<file path="config.mk">
export PLATFORM = asap7
export DESIGN_NAME = lcd_capture_flat
export DESIGN_NICKNAME = d
export VERILOG_FILES = /design/src/rtl/lcd_pkg.sv /design/src/rtl/lcd_capture_if.sv /design/src/rtl/sync_fifo.sv /design/src/rtl/lcd_capture.sv /design/src/flat_wrapper.sv
export SDC_FILE = /design/constraint.sdc
export NUM_CORES = 1
export LEC_CHECK = 0
export ABC_CLOCK_PERIOD_IN_PS = 360
export BUFFER_PORTS_ARGS = -buffer_cell BUFx2_ASAP7_75t_R
export CAP_MARGIN = 10
export CORE_ASPECT_RATIO = 0.5
export CORE_MARGIN = 0.5
export CORE_UTILIZATION = 62
export CORNER = BC
export DETAILED_ROUTE_END_ITERATION = 10
export GPL_ROUTABILITY_DRIVEN = 0
export PLACE_DENSITY = 0.82
export SLEW_MARGIN = 15
export SYNTH_ARGS = -nofsm -noshare
export SYNTH_HDL_FRONTEND = slang
export SYNTH_SLANG_ARGS = --single-unit
</file>
<file path="constraint.sdc">
# times in ps, capacitances in fF
create_clock -name clock -period 360 [get_ports clock]
set_input_delay 72 -clock clock [delete_from_list [all_inputs] [get_ports clock]]
set_output_delay 72 -clock clock [all_outputs]
set_load 5 [all_outputs]
</file>
<file path="src/rtl/lcd_pkg.sv">
// Shared constants and types for the LCD capture path and its framebuffer.
package lcd_pkg;

  localparam int LCD_W          = 160;
  localparam int LCD_H          = 144;
  localparam int BYTES_PER_LINE = LCD_W / 4;
  localparam int FB_BYTES       = BYTES_PER_LINE * LCD_H;
  localparam int FB_AW          = 13;

  // One framebuffer write: byte address plus four packed 2-bit pixels.
  typedef struct packed {
    logic [FB_AW-1:0] addr;
    logic [7:0]       data;
  } fb_entry_t;

  localparam int FB_ENTRY_W = $bits(fb_entry_t);

endpackage

</file>
<file path="src/rtl/lcd_capture_if.sv">
// Framebuffer write port: head-of-queue address/data with a req/ack handshake.
interface lcd_capture_if;
  import lcd_pkg::*;

  logic [FB_AW-1:0] fb_addr;
  logic [7:0]       fb_data;
  logic             fb_req;
  logic             fb_ack;

  // The capture block drives the request side.
  modport master (output fb_addr, output fb_data, output fb_req, input fb_ack);
  // The framebuffer accepts the head entry.
  modport slave  (input fb_addr, input fb_data, input fb_req, output fb_ack);

endinterface

</file>
<file path="src/rtl/sync_fifo.sv">
// Small single-clock FIFO with a registered occupancy count.
// DEPTH must be a power of two so the pointers wrap for free.
module sync_fifo #(
  parameter int WIDTH = 8,
  parameter int DEPTH = 4
) (
  input  logic                       clock,
  input  logic                       reset_n,
  input  logic                       push,
  input  logic                       pop,
  input  logic [WIDTH-1:0]           din,
  output logic [WIDTH-1:0]           dout,
  output logic                       full,
  output logic                       empty,
  output logic [$clog2(DEPTH+1)-1:0] count
);

  localparam int AW = $clog2(DEPTH);
  localparam int CW = $clog2(DEPTH+1);

  logic [WIDTH-1:0] mem [DEPTH];
  logic [AW-1:0]    wr_ptr;
  logic [AW-1:0]    rd_ptr;
  logic             do_push;
  logic             do_pop;

  // Pops only when data exists; a push into a full FIFO succeeds only alongside a pop.
  always_comb begin
    do_pop  = pop && !empty;
    do_push = push && (!full || do_pop);
  end

  assign full  = (count == CW'(DEPTH));
  assign empty = (count == '0);
  assign dout  = mem[rd_ptr];

  // Storage, pointers and occupancy count.
  always_ff @(posedge clock or negedge reset_n) begin
    if (!reset_n) begin
      for (int i = 0; i < DEPTH; i++) begin
        mem[i] <= '0;
      end
      wr_ptr <= '0;
      rd_ptr <= '0;
      count  <= '0;
    end else begin
      if (do_push) begin
        mem[wr_ptr] <= din;
        wr_ptr      <= wr_ptr + AW'(1'b1);
      end
      if (do_pop) begin
        rd_ptr <= rd_ptr + AW'(1'b1);
      end
      case ({do_push, do_pop})
        2'b10:   count <= count + CW'(1'b1);
        2'b01:   count <= count - CW'(1'b1);
        default: count <= count;
      endcase
    end
  end

endmodule

</file>
<file path="src/rtl/lcd_capture.sv">
// Captures the LCD pixel stream, packs four 2-bit pixels per byte and queues
// {address, byte} pairs for the framebuffer write port.
module lcd_capture
  import lcd_pkg::*;
#(
  parameter int H_PIXELS   = LCD_W,
  parameter int V_LINES    = LCD_H,
  parameter int FIFO_DEPTH = 4
) (
  input  logic          clock,
  input  logic          reset_n,
  input  logic [1:0]    pixel_data,
  input  logic          pixel_latch,
  input  logic          hsync,
  input  logic          vsync,
  lcd_capture_if.master fb,
  output logic          frame_done,
  output logic          line_err,
  output logic          overrun,
  input  logic          status_clr
);

  localparam int XW  = $clog2(H_PIXELS + 1);
  localparam int YW  = $clog2(V_LINES + 1);
  localparam int CW  = $clog2(FIFO_DEPTH + 1);
  localparam int BPL = H_PIXELS / 4;
  localparam logic [XW-1:0]    X_END     = XW'(H_PIXELS);
  localparam logic [YW-1:0]    Y_END     = YW'(V_LINES);
  localparam logic [FB_AW-1:0] LINE_STEP = FB_AW'(BPL);
  localparam logic [FB_AW-1:0] LAST_ADDR = FB_AW'(BPL * V_LINES - 1);

  logic [XW-1:0]    x, x_beam, x_next;
  logic [YW-1:0]    y, y_beam, y_next;
  logic [FB_AW-1:0] line_base, base_beam, base_next;
  logic [5:0]       pack, pack_beam, pack_next;

  fb_entry_t        push_entry;
  fb_entry_t        head_entry;
  logic             push;
  logic             line_err_set;
  logic             overrun_set;
  logic             pop_valid;
  logic             fifo_full;
  logic             fifo_empty;
  logic [CW-1:0]    fifo_count;

  // Beam/packer next state: vsync rebases first, then the pixel, then hsync.
  always_comb begin
    x_beam    = x;
    y_beam    = y;
    base_beam = line_base;
    pack_beam = pack;
    if (vsync) begin
      x_beam    = '0;
      y_beam    = '0;
      base_beam = '0;
      pack_beam = '0;
    end else begin
      x_beam    = x;
      y_beam    = y;
      base_beam = line_base;
      pack_beam = pack;
    end

    x_next       = x_beam;
    y_next       = y_beam;
    base_next    = base_beam;
    pack_next    = pack_beam;
    push         = 1'b0;
    push_entry   = '0;
    line_err_set = 1'b0;

    if (pixel_latch && (x_beam < X_END) && (y_beam < Y_END)) begin
      pack_next = {pack_beam[3:0], pixel_data};
      x_next    = x_beam + XW'(1'b1);
      if (x_beam[1:0] == 2'b11) begin
        push            = 1'b1;
        push_entry.addr = base_beam + FB_AW'(x_beam[XW-1:2]);
        push_entry.data = {pack_beam, pixel_data};
      end else begin
        push = 1'b0;
      end
    end else begin
      x_next = x_beam;
    end

    if (hsync && !vsync) begin
      line_err_set = (y_beam < Y_END) && (x_next != X_END);
      x_next       = '0;
      pack_next    = '0;
      if (y_beam < Y_END) begin
        y_next    = y_beam + YW'(1'b1);
        base_next = base_beam + LINE_STEP;
      end else begin
        y_next    = y_beam;
        base_next = base_beam;
      end
    end else begin
      line_err_set = 1'b0;
    end
  end

  // A push into a full FIFO is lost unless the framebuffer pops in the same cycle.
  always_comb begin
    overrun_set = push && fifo_full && !fb.fb_ack;
    pop_valid   = fb.fb_ack && (fifo_count != '0);
  end

  // Beam counters and the partial-byte shift register.
  always_ff @(posedge clock or negedge reset_n) begin
    if (!reset_n) begin
      x         <= '0;
      y         <= '0;
      line_base <= '0;
      pack      <= '0;
    end else begin
      x         <= x_next;
      y         <= y_next;
      line_base <= base_next;
      pack      <= pack_next;
    end
  end

  // Sticky status flags; a new error in the clear cycle keeps the flag set.
  always_ff @(posedge clock or negedge reset_n) begin
    if (!reset_n) begin
      line_err <= 1'b0;
      overrun  <= 1'b0;
    end else begin
      if (line_err_set) begin
        line_err <= 1'b1;
      end else if (status_clr) begin
        line_err <= 1'b0;
      end else begin
        line_err <= line_err;
      end
      if (overrun_set) begin
        overrun <= 1'b1;
      end else if (status_clr) begin
        overrun <= 1'b0;
      end else begin
        overrun <= overrun;
      end
    end
  end

  // Pulse once the final byte of the frame has been accepted.
  always_ff @(posedge clock or negedge reset_n) begin
    if (!reset_n) begin
      frame_done <= 1'b0;
    end else begin
      frame_done <= pop_valid && (head_entry.addr == LAST_ADDR);
    end
  end

  sync_fifo #(
    .WIDTH (FB_ENTRY_W),
    .DEPTH (FIFO_DEPTH)
  ) u_fifo (
    .clock   (clock),
    .reset_n (reset_n),
    .push    (push),
    .pop     (fb.fb_ack),
    .din     (push_entry),
    .dout    (head_entry),
    .full    (fifo_full),
    .empty   (fifo_empty),
    .count   (fifo_count)
  );

  assign fb.fb_req  = !fifo_empty;
  assign fb.fb_addr = head_entry.addr;
  assign fb.fb_data = head_entry.data;

endmodule

</file>
<file path="src/flat_wrapper.sv">
// flat-port wrapper written by rule: the top's interface ports become plain ports
module lcd_capture_flat import lcd_pkg::*;
#(
  parameter int H_PIXELS   = LCD_W,
  parameter int V_LINES    = LCD_H,
  parameter int FIFO_DEPTH = 4
)
  (clock, reset_n, pixel_data, pixel_latch, hsync, vsync, frame_done, line_err, overrun, status_clr, fb_fb_addr, fb_fb_data, fb_fb_req, fb_fb_ack);
  lcd_capture_if fb_i ();
  input  logic clock;
  input  logic reset_n;
  input  logic [1:0] pixel_data;
  input  logic pixel_latch;
  input  logic hsync;
  input  logic vsync;
  output logic frame_done;
  output logic line_err;
  output logic overrun;
  input  logic status_clr;
  output wire logic [$bits(fb_i.fb_addr)-1:0] fb_fb_addr;
  output wire logic [$bits(fb_i.fb_data)-1:0] fb_fb_data;
  output wire logic [$bits(fb_i.fb_req)-1:0] fb_fb_req;
  input wire logic [$bits(fb_i.fb_ack)-1:0] fb_fb_ack;
  assign fb_fb_addr = fb_i.fb_addr;
  assign fb_fb_data = fb_i.fb_data;
  assign fb_fb_req = fb_i.fb_req;
  assign fb_i.fb_ack = fb_fb_ack;
  lcd_capture #(.H_PIXELS(H_PIXELS), .V_LINES(V_LINES), .FIFO_DEPTH(FIFO_DEPTH)) u_core (.clock(clock), .reset_n(reset_n), .pixel_data(pixel_data), .pixel_latch(pixel_latch), .hsync(hsync), .vsync(vsync), .fb(fb_i), .frame_done(frame_done), .line_err(line_err), .overrun(overrun), .status_clr(status_clr));
endmodule
</file>
* Yosys cells after proc, flatten, opt, wreduce, memory -nomap -nowiden *
Cells that the tools add are included.

storage, ports and cells
  register bits after elaboration = 129
  input port bits = 9
  output and inout port bits = 25
  word-level logic and storage cells = 83

cells by class
  multiplexer cells = 27
  bitwise operators = 2
  add/subtract/negate cells = 8
  equality and inequality tests = 6
  $lt $le $gt $ge = 5
  reduce and logical (&&, ||, !) cells = 21

operators with widths
  kind                                                             count
  21-bit two-way mux                                               5
  84-bit bitwise mux                                               1
  8-bit two-way mux                                                6
  21-bit binary-select mux with 2-bit select                       1
  21-bit demux with 2-bit select                                   1
  13-bit two-way mux                                               3
  6-bit two-way mux                                                3
  8-bit by 1-bit adder with 8-bit output, second input constant    2
  8-bit less-than comparator, second input constant                2
  13-bit by 6-bit adder with 13-bit output                         1
  13-bit by 6-bit adder with 13-bit output, second input constant  1
  13-bit equality test, second input constant                      1
  1-bit logical AND                                                11
  8-bit != test, second input constant                             1
  3-bit greater-or-equal comparator, second input constant         2
  1-bit two-way mux                                                6
  2-bit inverter with 3-bit output                                 2
  3-bit one-hot mux with 2 select lines                            1
  2-bit nonzero test                                               3
  2-bit by 1-bit adder with 2-bit output, second input constant    2
  2-bit equality test, second input constant                       2
  1-bit logical NOT                                                4
  3-bit by 1-bit adder with 3-bit output, second input constant    1
  3-bit equality test, second input constant                       1
  6 further kinds                                                  6

* Depth between registers and ports, before layout *
Gate-level depths: netlist of run 1.

  word-level depth = 9
  depth in mapped cells = 9
  gate-level depth less buffers = 6

* Modules after synthesis *
From an unflattened synthesis of run 1, not the netlist that was laid out.

unflattened totals
  cells, all modules = 773
  area total of the unflattened synthesis = 108.592 sq um

modules (own cells, without submodules)
  module       cells each  area each (sq um)  times used
  sync_fifo    493         70.567             1
  lcd_capture  280         38.025             1

* Worst setup path after synthesis of run 1 *
OpenSTA, ideal clock, no wires.

  path kind = reg-to-output
  from = register u_core.u_fifo.rd_ptr[1]
  to = output fb_fb_data[3]
  path slack = 62.1 ps
  data arrival time = 225.9 ps
  cell stages (with the launch flop) = 8
  buffers on the path = 4
  cell sequence = DFFASRHQNx1 BUFx2 BUFx2 BUFx2 BUFx2 NAND2x1 OA211x2 AO21x1

between the ends
  word-level cells in the longest chain between the ends = 4

RTL lines
  element                                                 RTL line            text
  start, declared                                         sync_fifo.sv:23     logic [AW-1:0] rd_ptr;
  start signal, assigned                                  sync_fifo.sv:52     rd_ptr <= rd_ptr + AW'(1'b1);
  2-bit inverter with 3-bit output (implied by the code)  sync_fifo.sv:35     assign dout = mem[rd_ptr];
  21-bit binary-select mux with 2-bit select              sync_fifo.sv:35
  21-bit two-way mux (implied by the code) (2 in series)  sync_fifo.sv:35
  end, declared                                           flat_wrapper.sv:21  output wire logic [$bits(fb_i.fb_data)-1:0] fb_fb_data;

Every way passes these cells. The select of a mux whose other input is x is not followed.

* Final worst setup path of run 1 *
  from = register u_core.u_fifo.rd_ptr[0]
  to = output fb_fb_addr[7]

between the ends
  word-level cells in the longest chain between the ends = 4

RTL lines
  element                                                 RTL line            text
  2-bit inverter with 3-bit output (implied by the code)  sync_fifo.sv:35
  21-bit binary-select mux with 2-bit select              sync_fifo.sv:35
  21-bit two-way mux (implied by the code) (2 in series)  sync_fifo.sv:35
  end, declared                                           flat_wrapper.sv:20  output wire logic [$bits(fb_i.fb_addr)-1:0] fb_fb_addr;

Every way passes these cells. The select of a mux whose other input is x is not followed.

==> summary.md, run 1 <==
| Metric | Value |
|---|---|
| Top Ports | 34 |
| Worst path slowest cell | OA211x2 |
| Layout area overhead | 12.6% |
| CP required | 288 ps |
| Maxcap violations | 0 |
| Worst path cell trace | INVx1 -> OA211x2 -> AOI21x1 -> INVx1 -> BUFx2 |
| Dpl ws | 54.4 ps |
| Row cnt | 34 |
| Family with the most delay on the worst path | buffers and inverters |
| Synth Register Bits | 129 |
| Cts repair resizes | 0 |
| Largest stage delay on the critical path | 54 ps |
| Detail Placement HPWL | 1440 um |
| Vias in the first global route | 6622 |
| GRT Overall Usage | 0.127 |
| Setup ws final | 41.1 ps |
| Mean Syn Cell Area | 0.141 um2 |
| Max VDD drop | 5.42 mV |
| CP Launch Type | flip-flop |
| Total clock sinks | 129 |
| Predominant post-synthesis flop cell | DFFASRHQNx1 |
| Die area | 203 um2 |
| CTS tree | built |
| Detailed Route Iter0 Violations | 195 |
| Worst-Skew Late Latency | 62 ps |
| Endpoints failing setup | 0 |
| WL M2 | 725 um |
| Hold/Removal Path Class | in2async |
| Setup tns final | 0 ps |
| Fmax | 3.14 GHz |
| Hold Slack | 14.5 ps |
| CTS Buf Count | 17 |
| Final min period | 319 ps |
| Post-Route WL | 2080 um |
| Congestion Overflow GR | 0 |
| M4 routed WL | 322 um |
| Post-synth ARST share | 1.00 |
| Final core utilization | 0.712 |
| CTS clk-pin slew, worst paths | 13 ps |
| Via count | 7467 |
| Count of cell types in the netlist | 37 |
| Critical path endpoint category | primary output |
| Worst setup path category | reg2out |
| Synthesis warning total | 1 |
| Die width | 19.7 um |
| DR WL M3 | 1010 um |
| Postcts setup bufs | 0 |
| Ratio of cells with drive above 1 in the final layout | 0.257 |
| Fin. Hold Viols | 0 |
| Cells after Synth | 765 |
| CORE AREA | 171 um2 |
| Clock Tree Root | BUFx4 |
| RSZ-0062 raised after global routing | no |
| First drt pass iteration count | 4 |
| Antenna cells | 0 |
| Tcrit/Tclk final | 0.886 |
| CP dominant cell by count | INVx1 |
| Seq/Total Area, Yosys | 0.453 |
| Post-layout nets | 923 |
| Pwr dens | 14800 mW/mm2 |
| Initial core utilization | 0.633 |
| Global-route wire length before repair | 3320 um |
| Hold Buf Count CTS | 0 |
| Clk buf depth | 2 |
| Critical Path Fanout Max | 22 |
| Slew of the pin with the lowest slew margin | 136 ps |
| Post-DR wirelength/cell | 2.09 um |
| Max Transition Viols Final | 0 |
| Average via count per standard cell | 7.50 |
| Highest routed layer | M5 |
| Critical Path AT | 247 ps |
| Pin count of the biggest net entering global routing | 65 |
| IO buf count | 33 |
| LEAKAGE | 0.0630 uW |
| WP buf/inv | 3 |
| H-Tree Level Count | 4 |
| Height of the die | 10.3 um |
| Clk_skew | 5.53 ps |
| Cell area after synthesis | 108 um2 |
| DR DRC count | 0 |
| Status | finished clean |
| Routed Antenna Nets | 0 |
| Normalized max-slew margin | 0.574 |
-- registers in the layout (all words and copies together) (netlist names) --
| signal | flops |
|---|---|
| u_core.u_fifo.mem | 84 |
| u_core.line_base | 13 |
| u_core.x | 8 |
| u_core.y | 8 |
| u_core.pack | 6 |
| u_core.u_fifo.count | 3 |
| u_core.u_fifo.rd_ptr | 2 |
| u_core.u_fifo.wr_ptr | 2 |
| u_core.frame_done | 1 |
| u_core.line_err | 1 |
| u_core.overrun | 1 |
-- layout make-up --
cell class / count / area [um2]
Multi-Input combinational cell: 521 / 52.2
Fill cell: 868 / 49.0
Tie cell: 129 / 5.64
Inverter: 65 / 2.84
Tap cell: 68 / 1.98
Timing Repair Buffer: 51 / 4.17
Clock buffer: 18 / 3.44
Sequential cell: 129 / 48.9
Clock inverter: 14 / 2.27
-- cells in the final DEF, fill, tap and decap left out, types with 3 or more instances in the layout --
| master | instances |
|---|---|
| AND2x2 | 44 |
| AND3x1 | 20 |
| AND4x1 | 7 |
| AND5x1 | 5 |
| AO21x1 | 113 |
| AO221x1 | 3 |
| AO32x1 | 4 |
| AOI211x1 | 5 |
| AOI21x1 | 6 |
| BUFx10 | 16 |
| BUFx2 | 33 |
| BUFx3 | 16 |
| BUFx6f | 3 |
| DFFASRHQNx1 | 129 |
| INVx1 | 65 |
| INVx5 | 7 |
| NAND2x1 | 52 |
| NAND3x1 | 3 |
| NOR2x1 | 103 |
| OA211x2 | 31 |
| OA21x2 | 26 |
| OAI21x1 | 5 |
| OAI22x1 | 3 |
| OR2x2 | 14 |
| OR3x1 | 22 |
| OR4x1 | 5 |
| TIEHIx1 | 129 |
| XNOR2x2 | 25 |
| XOR2x2 | 9 |
-- power breakdown --
part	switching, uW	internal, uW
Clock	269	296
Sequential	48.9	464
Combinational	411	309
-- per-layer routing --
layer,global-route usage,vias to the layer above
M3,0.245,572
M1,-,2721
M4,0.0363,41
M6,0,0
M2,0.326,4133
M5,0.0207,0
M7,0,-
-- logic make-up after synthesis --
family | Yosys count | synth area share
AO/OA/AOI/OAI | 204 | 0.195
XOR/XNOR | 34 | 0.0505
buffers and inverters | 114 | 0.0622
flip-flops | 129 | 0.453
other | 1 | 0.000405
AND/OR/NAND/NOR | 283 | 0.238
-- through the flow --
step,std cells,instance area [um2],power (uW)
floorplan,893,113,1100
global placement,963,116,1240
detailed placement,963,116,1240
CTS,995,121,1800
global route,995,121,1850
finish,995,121,1800
-- synthesized netlist by cell type (6+ instances only) --
cell type / n / area [um2]
DFFASRHQNx1: 129 / 48.9
AND3x1: 20 / 1.75
INVx1: 65 / 2.84
OR3x1: 22 / 1.92
BUFx2: 41 / 2.99
XNOR2x2: 25 / 4.01
XOR2x2: 9 / 1.44
AOI21x1: 6 / 0.700
OA211x2: 31 / 3.62
OR2x2: 14 / 1.22
NAND2x1: 52 / 4.55
AND2x2: 44 / 3.85
AO21x1: 113 / 9.89
AND4x1: 7 / 0.714
OA21x2: 26 / 2.65
NOR2x1: 103 / 9.01
-- worst register-to-register path, stage by stage (launching register included) --
cell	delay, ps
DFFASRHQNx1	74
NAND2x2	13
AOI221x1	18
AND2x4	25
AND4x1	59
BUFx3	32
AND3x1	20
AO21x1	12
-- final timing paths --
check,startpoint,end,slack [ps],cells past startpoint
max in group asynchronous,reset_n,u_core.u_fifo.mem[56],250,2
worst max-delay path,u_core.u_fifo.rd_ptr[0],fb_fb_addr[7],41,5
worst max register to register,u_core.x[5],u_core.u_fifo.mem[12],91,7
min in group clock,status_clr,u_core.overrun,16,2
worst min register to register,u_core.overrun,u_core.overrun,40,1
worst min-delay path,reset_n,u_core.y[3],14,1
Power figures use the tool's default switching activity.
==> inputs of run 2 (changes only) <==
Settings changed: ABC_AREA set to 1.
==> run 2 against run 1 <==
  * Synthesized area grew 2.3%
  * Cell count up 3.3%
  * Critical path depth is 1 lower
  * Design area grew 2.1%
  * Largest cell class unchanged
==> summary.md, run 2 <==
| Metric | Value |
|---|---|
| Hold/Removal Path Class | in2async |
| Mean Syn Cell Area | 0.140 um2 |
| Cell area after synthesis | 110 um2 |
| First drt pass iteration count | 4 |
| Pin count of the biggest net entering global routing | 67 |
| Predominant post-synthesis flop cell | DFFASRHQNx1 |
| Total clock sinks | 129 |
| Largest regs | u_core.u_fifo.mem (84), u_core.line_base (13) |
| Slew of the pin with the lowest slew margin | 135 ps |
| Most frequent cells in the layout | DFFASRHQNx1, TIEHIx1, AO21x1, NOR2x1, NAND2x1 |
| Ranking of synthesized cells by area | DFFASRHQNx1, AO21x1, NOR2x1 |
| Via count | 7432 |
| Post-synth ARST share | 1.00 |
| Synth cell count leaders | DFFASRHQNx1, AO21x1, NOR2x1 |
| Pwr dens | 16500 mW/mm2 |
| Antenna cells | 0 |
| Initial core utilization | 0.640 |
| Fillers | 875 |
| Tcrit/Tclk final | 0.916 |
| Height of the die | 10.4 um |
| Max VDD drop | 6.43 mV |
| Setup tns final | 0 ps |
| Critical Path Fanout Max | 23 |
| Worst r2r src | u_core.x[6] |
| Detailed Route Iter0 Violations | 136 |
| Global-route wire length before repair | 3260 um |
| Largest Register | u_core.u_fifo.mem |
| Congestion Overflow GR | 0 |
| CTS tree | built |
| Worst r2r path cells | 10 |
| Hold Buf Count CTS | 0 |
| DR DRC count | 0 |
| Post-DR wirelength/cell | 1.96 um |
| Normalized max-slew margin | 0.577 |
| Synthesis warning total | 1 |
| Top Ports | 34 |
| Clk_skew | 3.92 ps |
| CORE AREA | 173 um2 |
| Clk buf depth | 2 |
| Detail Placement HPWL | 1420 um |
| Ratio of cells with drive above 1 in the final layout | 0.218 |
| Fin. Hold Viols | 0 |
| IO buf count | 33 |
| Cts repair resizes | 0 |
| Die area | 207 um2 |
| Seq/Total Area, Yosys | 0.443 |
| Worst-Skew Late Latency | 62 ps |
| Flop2flop setup slack | 62 ps |
| Status | finished clean |
| Layout area overhead | 12.4% |
| Endpoints failing setup | 0 |
| Max Transition Viols Final | 0 |
| Critical Path AT | 258 ps |
| Worst setup path category | reg2out |
| Row cnt | 34 |
| Critical path endpoint category | primary output |
| Fmax | 3.03 GHz |
| H-Tree Level Count | 4 |
| Clock Tree Root | BUFx4 |
| Overall Power | 2050 uW |
| CTS clk-pin slew, worst paths | 12 ps |
| Routed Antenna Nets | 0 |
| Largest register FFs | 84 |
| CP required | 288 ps |
| Postcts setup bufs | 0 |
| CTS Buf Count | 17 |
| Post-Route WL | 2010 um |
| Average via count per standard cell | 7.23 |
| LEAKAGE | 0.0661 uW |
| RR Endpoint | u_core.u_fifo.mem[9] |
| Count of cell types in the netlist | 28 |
| Die width | 19.9 um |
| Yosys top cell area share | 0.443 |
| Maxcap violations | 0 |
| CP Launch Type | flip-flop |
| Synth Register Bits | 129 |
| Most common cell in the synthesized netlist | DFFASRHQNx1 |
| Cell taking the most area after synthesis | DFFASRHQNx1 |
| Vias in the first global route | 6567 |
| Post-layout nets | 956 |
| RSZ-0062 raised after global routing | no |
| Cells after Synth | 788 |
| GRT Overall Usage | 0.124 |
| Final min period | 330 ps |
run 2: cell count changes after synthesis, moves of 13 or more:
cell	previous run	this run
OA211x2	31	1
XNOR2x2	25	12
OR3x1	22	0
NAND2x1	52	86
OAI21x1	5	49
AOI21x1	6	51
run 2: cells by family after synthesis:
| group | synth area share |
|---|---|
| other | 0.000396 |
| buffers and inverters | 0.0573 |
| and+or+nand+nor | 0.213 |
| xor gates and xnor gates | 0.0465 |
| DFF | 0.443 |
| AOI/OAI and AO/OA | 0.240 |
run 2: how the worst max path moves through the flow:
stage	end	from	cells past startpoint
finish	fb_fb_addr[11]	u_core.u_fifo.rd_ptr[0]	4
global placement	u_core.u_fifo.mem[14]	vsync	11
floorplan	u_core.u_fifo.mem[9]	vsync	11
CTS	fb_fb_addr[11]	u_core.u_fifo.rd_ptr[0]	4
global route	fb_fb_addr[11]	u_core.u_fifo.rd_ptr[0]	4
detailed placement	u_core.u_fifo.mem[16]	vsync	11
run 2: metal layers:
| layer | up-vias | wire, um | track usage | share of wire |
|---|---|---|---|---|
| M7 | - | 0 | 0 | 0 |
| M6 | 0 | 0 | 0 | 0 |
| M5 | 0 | 20 | 0.0166 | 0.010 |
| M4 | 35 | 303 | 0.0338 | 0.15 |
| M3 | 570 | 957 | 0.234 | 0.48 |
| M2 | 4071 | 729 | 0.327 | 0.36 |
| M1 | 2756 | - | - | - |
run 2: cell type report:
cell class	count	area, um2	area share
clock inverters	9	0.831	0.00670
repair buffers	49	3.99	0.0322
flip-flops and latches	129	48.9	0.394
well taps	68	1.98	0.0160
multi-input cells	549	55.1	0.444
inverters	72	3.24	0.0261
clock buffers	23	4.33	0.0349
tie cells	129	5.64	0.0455
run 2: worst max-delay path: stages, from the launching register on:
cell and delay (ps):
DFFASRHQNx1 43, INVx1 55, OA211x2 58, NOR2x1 14, BUFx2 23
run 2: through the flow:
stage / setup slack (ps) / instances / utilization / cell area [um2] / hold WS, ps
finish: 30.3 / 1028 / 0.719 / 124 / 15.2
global placement: 25.0 / 996 / 0.689 / 119 / 37.1
global route: 21.3 / 1028 / 0.719 / 124 / 21.7
floorplan: 67.6 / 916 / - / 116 / 35.8
detailed placement: 19.7 / 996 / 0.689 / 119 / 37.5
CTS: 31.1 / 1028 / 0.719 / 124 / 21.1
run 2: report_power, final:
group,leakage (uW),internal [uW],switching (uW)
combinational,0.0461,371,449
clock,0.00469,347,238
sequential,0.0153,581,63.8
total,0.0661,1300,751
==> inputs of run 3 (changes only) <==
Settings changed: ABC_CLOCK_PERIOD_IN_PS 360 to 370, CORE_ASPECT_RATIO 0.5 to 1.1.
Clock period 360 ps to 370 ps, I/O delays scaled along.
==> run 3 against run 2 <==
  * Clock power increased by 0.9%
  * Routed wire length increased by 0.45%
  * Flip-flop and latch count unchanged
  * First-iteration DRC count increased by 65%
  * Sequential power decreased by 3%
  * Worst hold slack improved by 6.0 ps
  * Non-clock buffer count increased by 1
  * Critical path type unchanged
  * Critical endpoint is now fb_fb_addr[8]
==> summary.md, run 3 (same netlist as run 2, synthesis figures left out) <==
| Metric | Value |
|---|---|
| Hold Buf Count CTS | 0 |
| Vias in the first global route | 6866 |
| Hold/Removal Path Class | in2async |
| Setup tns final | 0 ps |
| Flop2flop setup slack | 62 ps |
| Final min period | 341 ps |
| CP dominant cell by count | AO21x1 |
| Max VDD drop | 4.76 mV |
| Highest routed layer | M5 |
| Average via count per standard cell | 6.98 |
| Global-route wire length before repair | 3350 um |
| Antenna cells | 0 |
| Routed Antenna Nets | 0 |
| RSZ-0062 raised after global routing | no |
| Post-layout nets | 957 |
| WL M2 | 678 um |
| Slew of the pin with the lowest slew margin | 144 ps |
| Worst path cell trace | INVx1 -> BUFx6f -> AO21x1 -> AO21x1 -> NAND2x1 -> BUFx2 |
| Via count | 7415 |
| Total clock sinks | 129 |
| CORE AREA | 174 um2 |
| Normalized max-slew margin | 0.549 |
| Worst r2r src | u_core.x[6] |
| Critical Path AT | 267 ps |
| Largest regs | u_core.u_fifo.mem (84), u_core.line_base (13) |
| M4 routed WL | 219 um |
| CTS clk-pin slew, worst paths | 12 ps |
| Top Ports | 34 |
| Post-Route WL | 2020 um |
| LEAKAGE | 0.0665 uW |
| WP buf/inv | 3 |
| RR Endpoint | u_core.u_fifo.mem[12] |
| Height of the die | 15.0 um |
| GRT Overall Usage | 0.126 |
| Fin. Hold Viols | 0 |
| Clock Tree Root | BUFx4 |
| Critical path endpoint category | primary output |
| First drt pass iteration count | 5 |
| Worst path slowest cell | DFFASRHQNx1 |
| CP required | 296 ps |
| Status | finished clean |
| Fmax | 2.94 GHz |
| Congestion Overflow GR | 0 |
| Maxcap violations | 0 |
| CTS Buf Count | 17 |
| Crit path from | u_core.u_fifo.rd_ptr[1] |
| DR DRC count | 0 |
| Pwr dens | 16100 mW/mm2 |
| IO buf count | 33 |
| Ratio of cells with drive above 1 in the final layout | 0.219 |
| DR WL M3 | 1090 um |
| Cts repair resizes | 0 |
| Clk_skew | 3.67 ps |
| Worst-Skew Late Latency | 62 ps |
| Largest stage delay on the critical path | 44 ps |
| Endpoints failing setup | 0 |
| Final core utilization | 0.722 |
| Die width | 13.7 um |
| Die area | 206 um2 |
| Detailed Route Iter0 Violations | 225 |
| Tcrit/Tclk final | 0.920 |
| Family with the most delay on the worst path | buffers and inverters |
| Postcts setup bufs | 0 |
| Most frequent cells in the layout | DFFASRHQNx1, TIEHIx1, AO21x1, NOR2x1, NAND2x1 |
| CTS tree | built |
| Largest register FFs | 84 |
| Pin count of the biggest net entering global routing | 58 |
| Layout area overhead | 13.8% |
| Max Transition Viols Final | 0 |
| Row cnt | 51 |
| Post-DR wirelength/cell | 1.90 um |
| Detail Placement HPWL | 1430 um |
| Worst setup path category | reg2out |
| Clk buf depth | 2 |
| CP Launch Type | flip-flop |
| Largest Register | u_core.u_fifo.mem |
| Critical Path Fanout Max | 26 |
| H-Tree Level Count | 4 |
| Initial core utilization | 0.634 |
| Worst r2r path cells | 10 |
[run 3: changes by cell type in the layout (fill, tap and decap cells not counted), sizes merged]
cell / delta
BUF: +1
CKINVDC: +1
INV: -1
[run 3: worst max-delay path by stage]
stage | to | slack (ps) | depth (start not counted)
after global routing | fb_fb_addr[8] | 17 | 6
after detailed placement | u_core.u_fifo.mem[54] | 21 | 10
final | fb_fb_addr[8] | 29 | 6
after CTS | fb_fb_addr[8] | 29 | 6
after floorplan | u_core.u_fifo.mem[9] | 76 | 11
after global placement | u_core.u_fifo.mem[54] | 27 | 10
[run 3: layout make-up]
class	instances	area (um2)
inverters	72	3.24
fillers	879	48.4
clock inverters	9	1.02
tie cells	129	5.64
clock buffers	23	4.59
flip-flops and latches	129	48.9
multi-input cells	549	55.1
repair buffers	50	4.08
well taps	102	2.97
[run 3: power breakdown]
part | switching [uW] | total, uW | internal [uW] | leakage [uW]
Clock | 230 | 590 | 360 | 0.00496
Combinational | 441 | 803 | 362 | 0.0462
Sequential | 62.5 | 628 | 566 | 0.0153
Total | 733 | 2020 | 1290 | 0.0665
[run 3: metal layers]
layer,track usage,vias to the layer above
M7,0,-
M6,0,0
M5,0.0308,0
M4,0.0259,45
M3,0.268,479
M2,0.289,4133
M1,-,2758
[run 3: worst register-to-register path: cells and delay by family (launching register included)]
family | cells | stage delay (ps)
DFF | 1 | 57
and+or+nand+nor | 6 | 157
buffers and inverters | 2 | 57
AOI/OAI and AO/OA | 2 | 30
[run 3: through the flow]
stage | area, um2 | hold slack [ps] | total power, uW | worst slack, ps | std cells
floorplan | 116 | 35.8 | 1300 | 75.6 | 916
global placement | 120 | 37.2 | 1420 | 26.6 | 1031
detailed placement | 120 | 37.6 | 1440 | 20.5 | 1031
CTS | 126 | 21.0 | 2020 | 28.6 | 1063
global route | 126 | 20.7 | 2080 | 17.3 | 1063
finish | 126 | 21.2 | 2020 | 29.5 | 1063
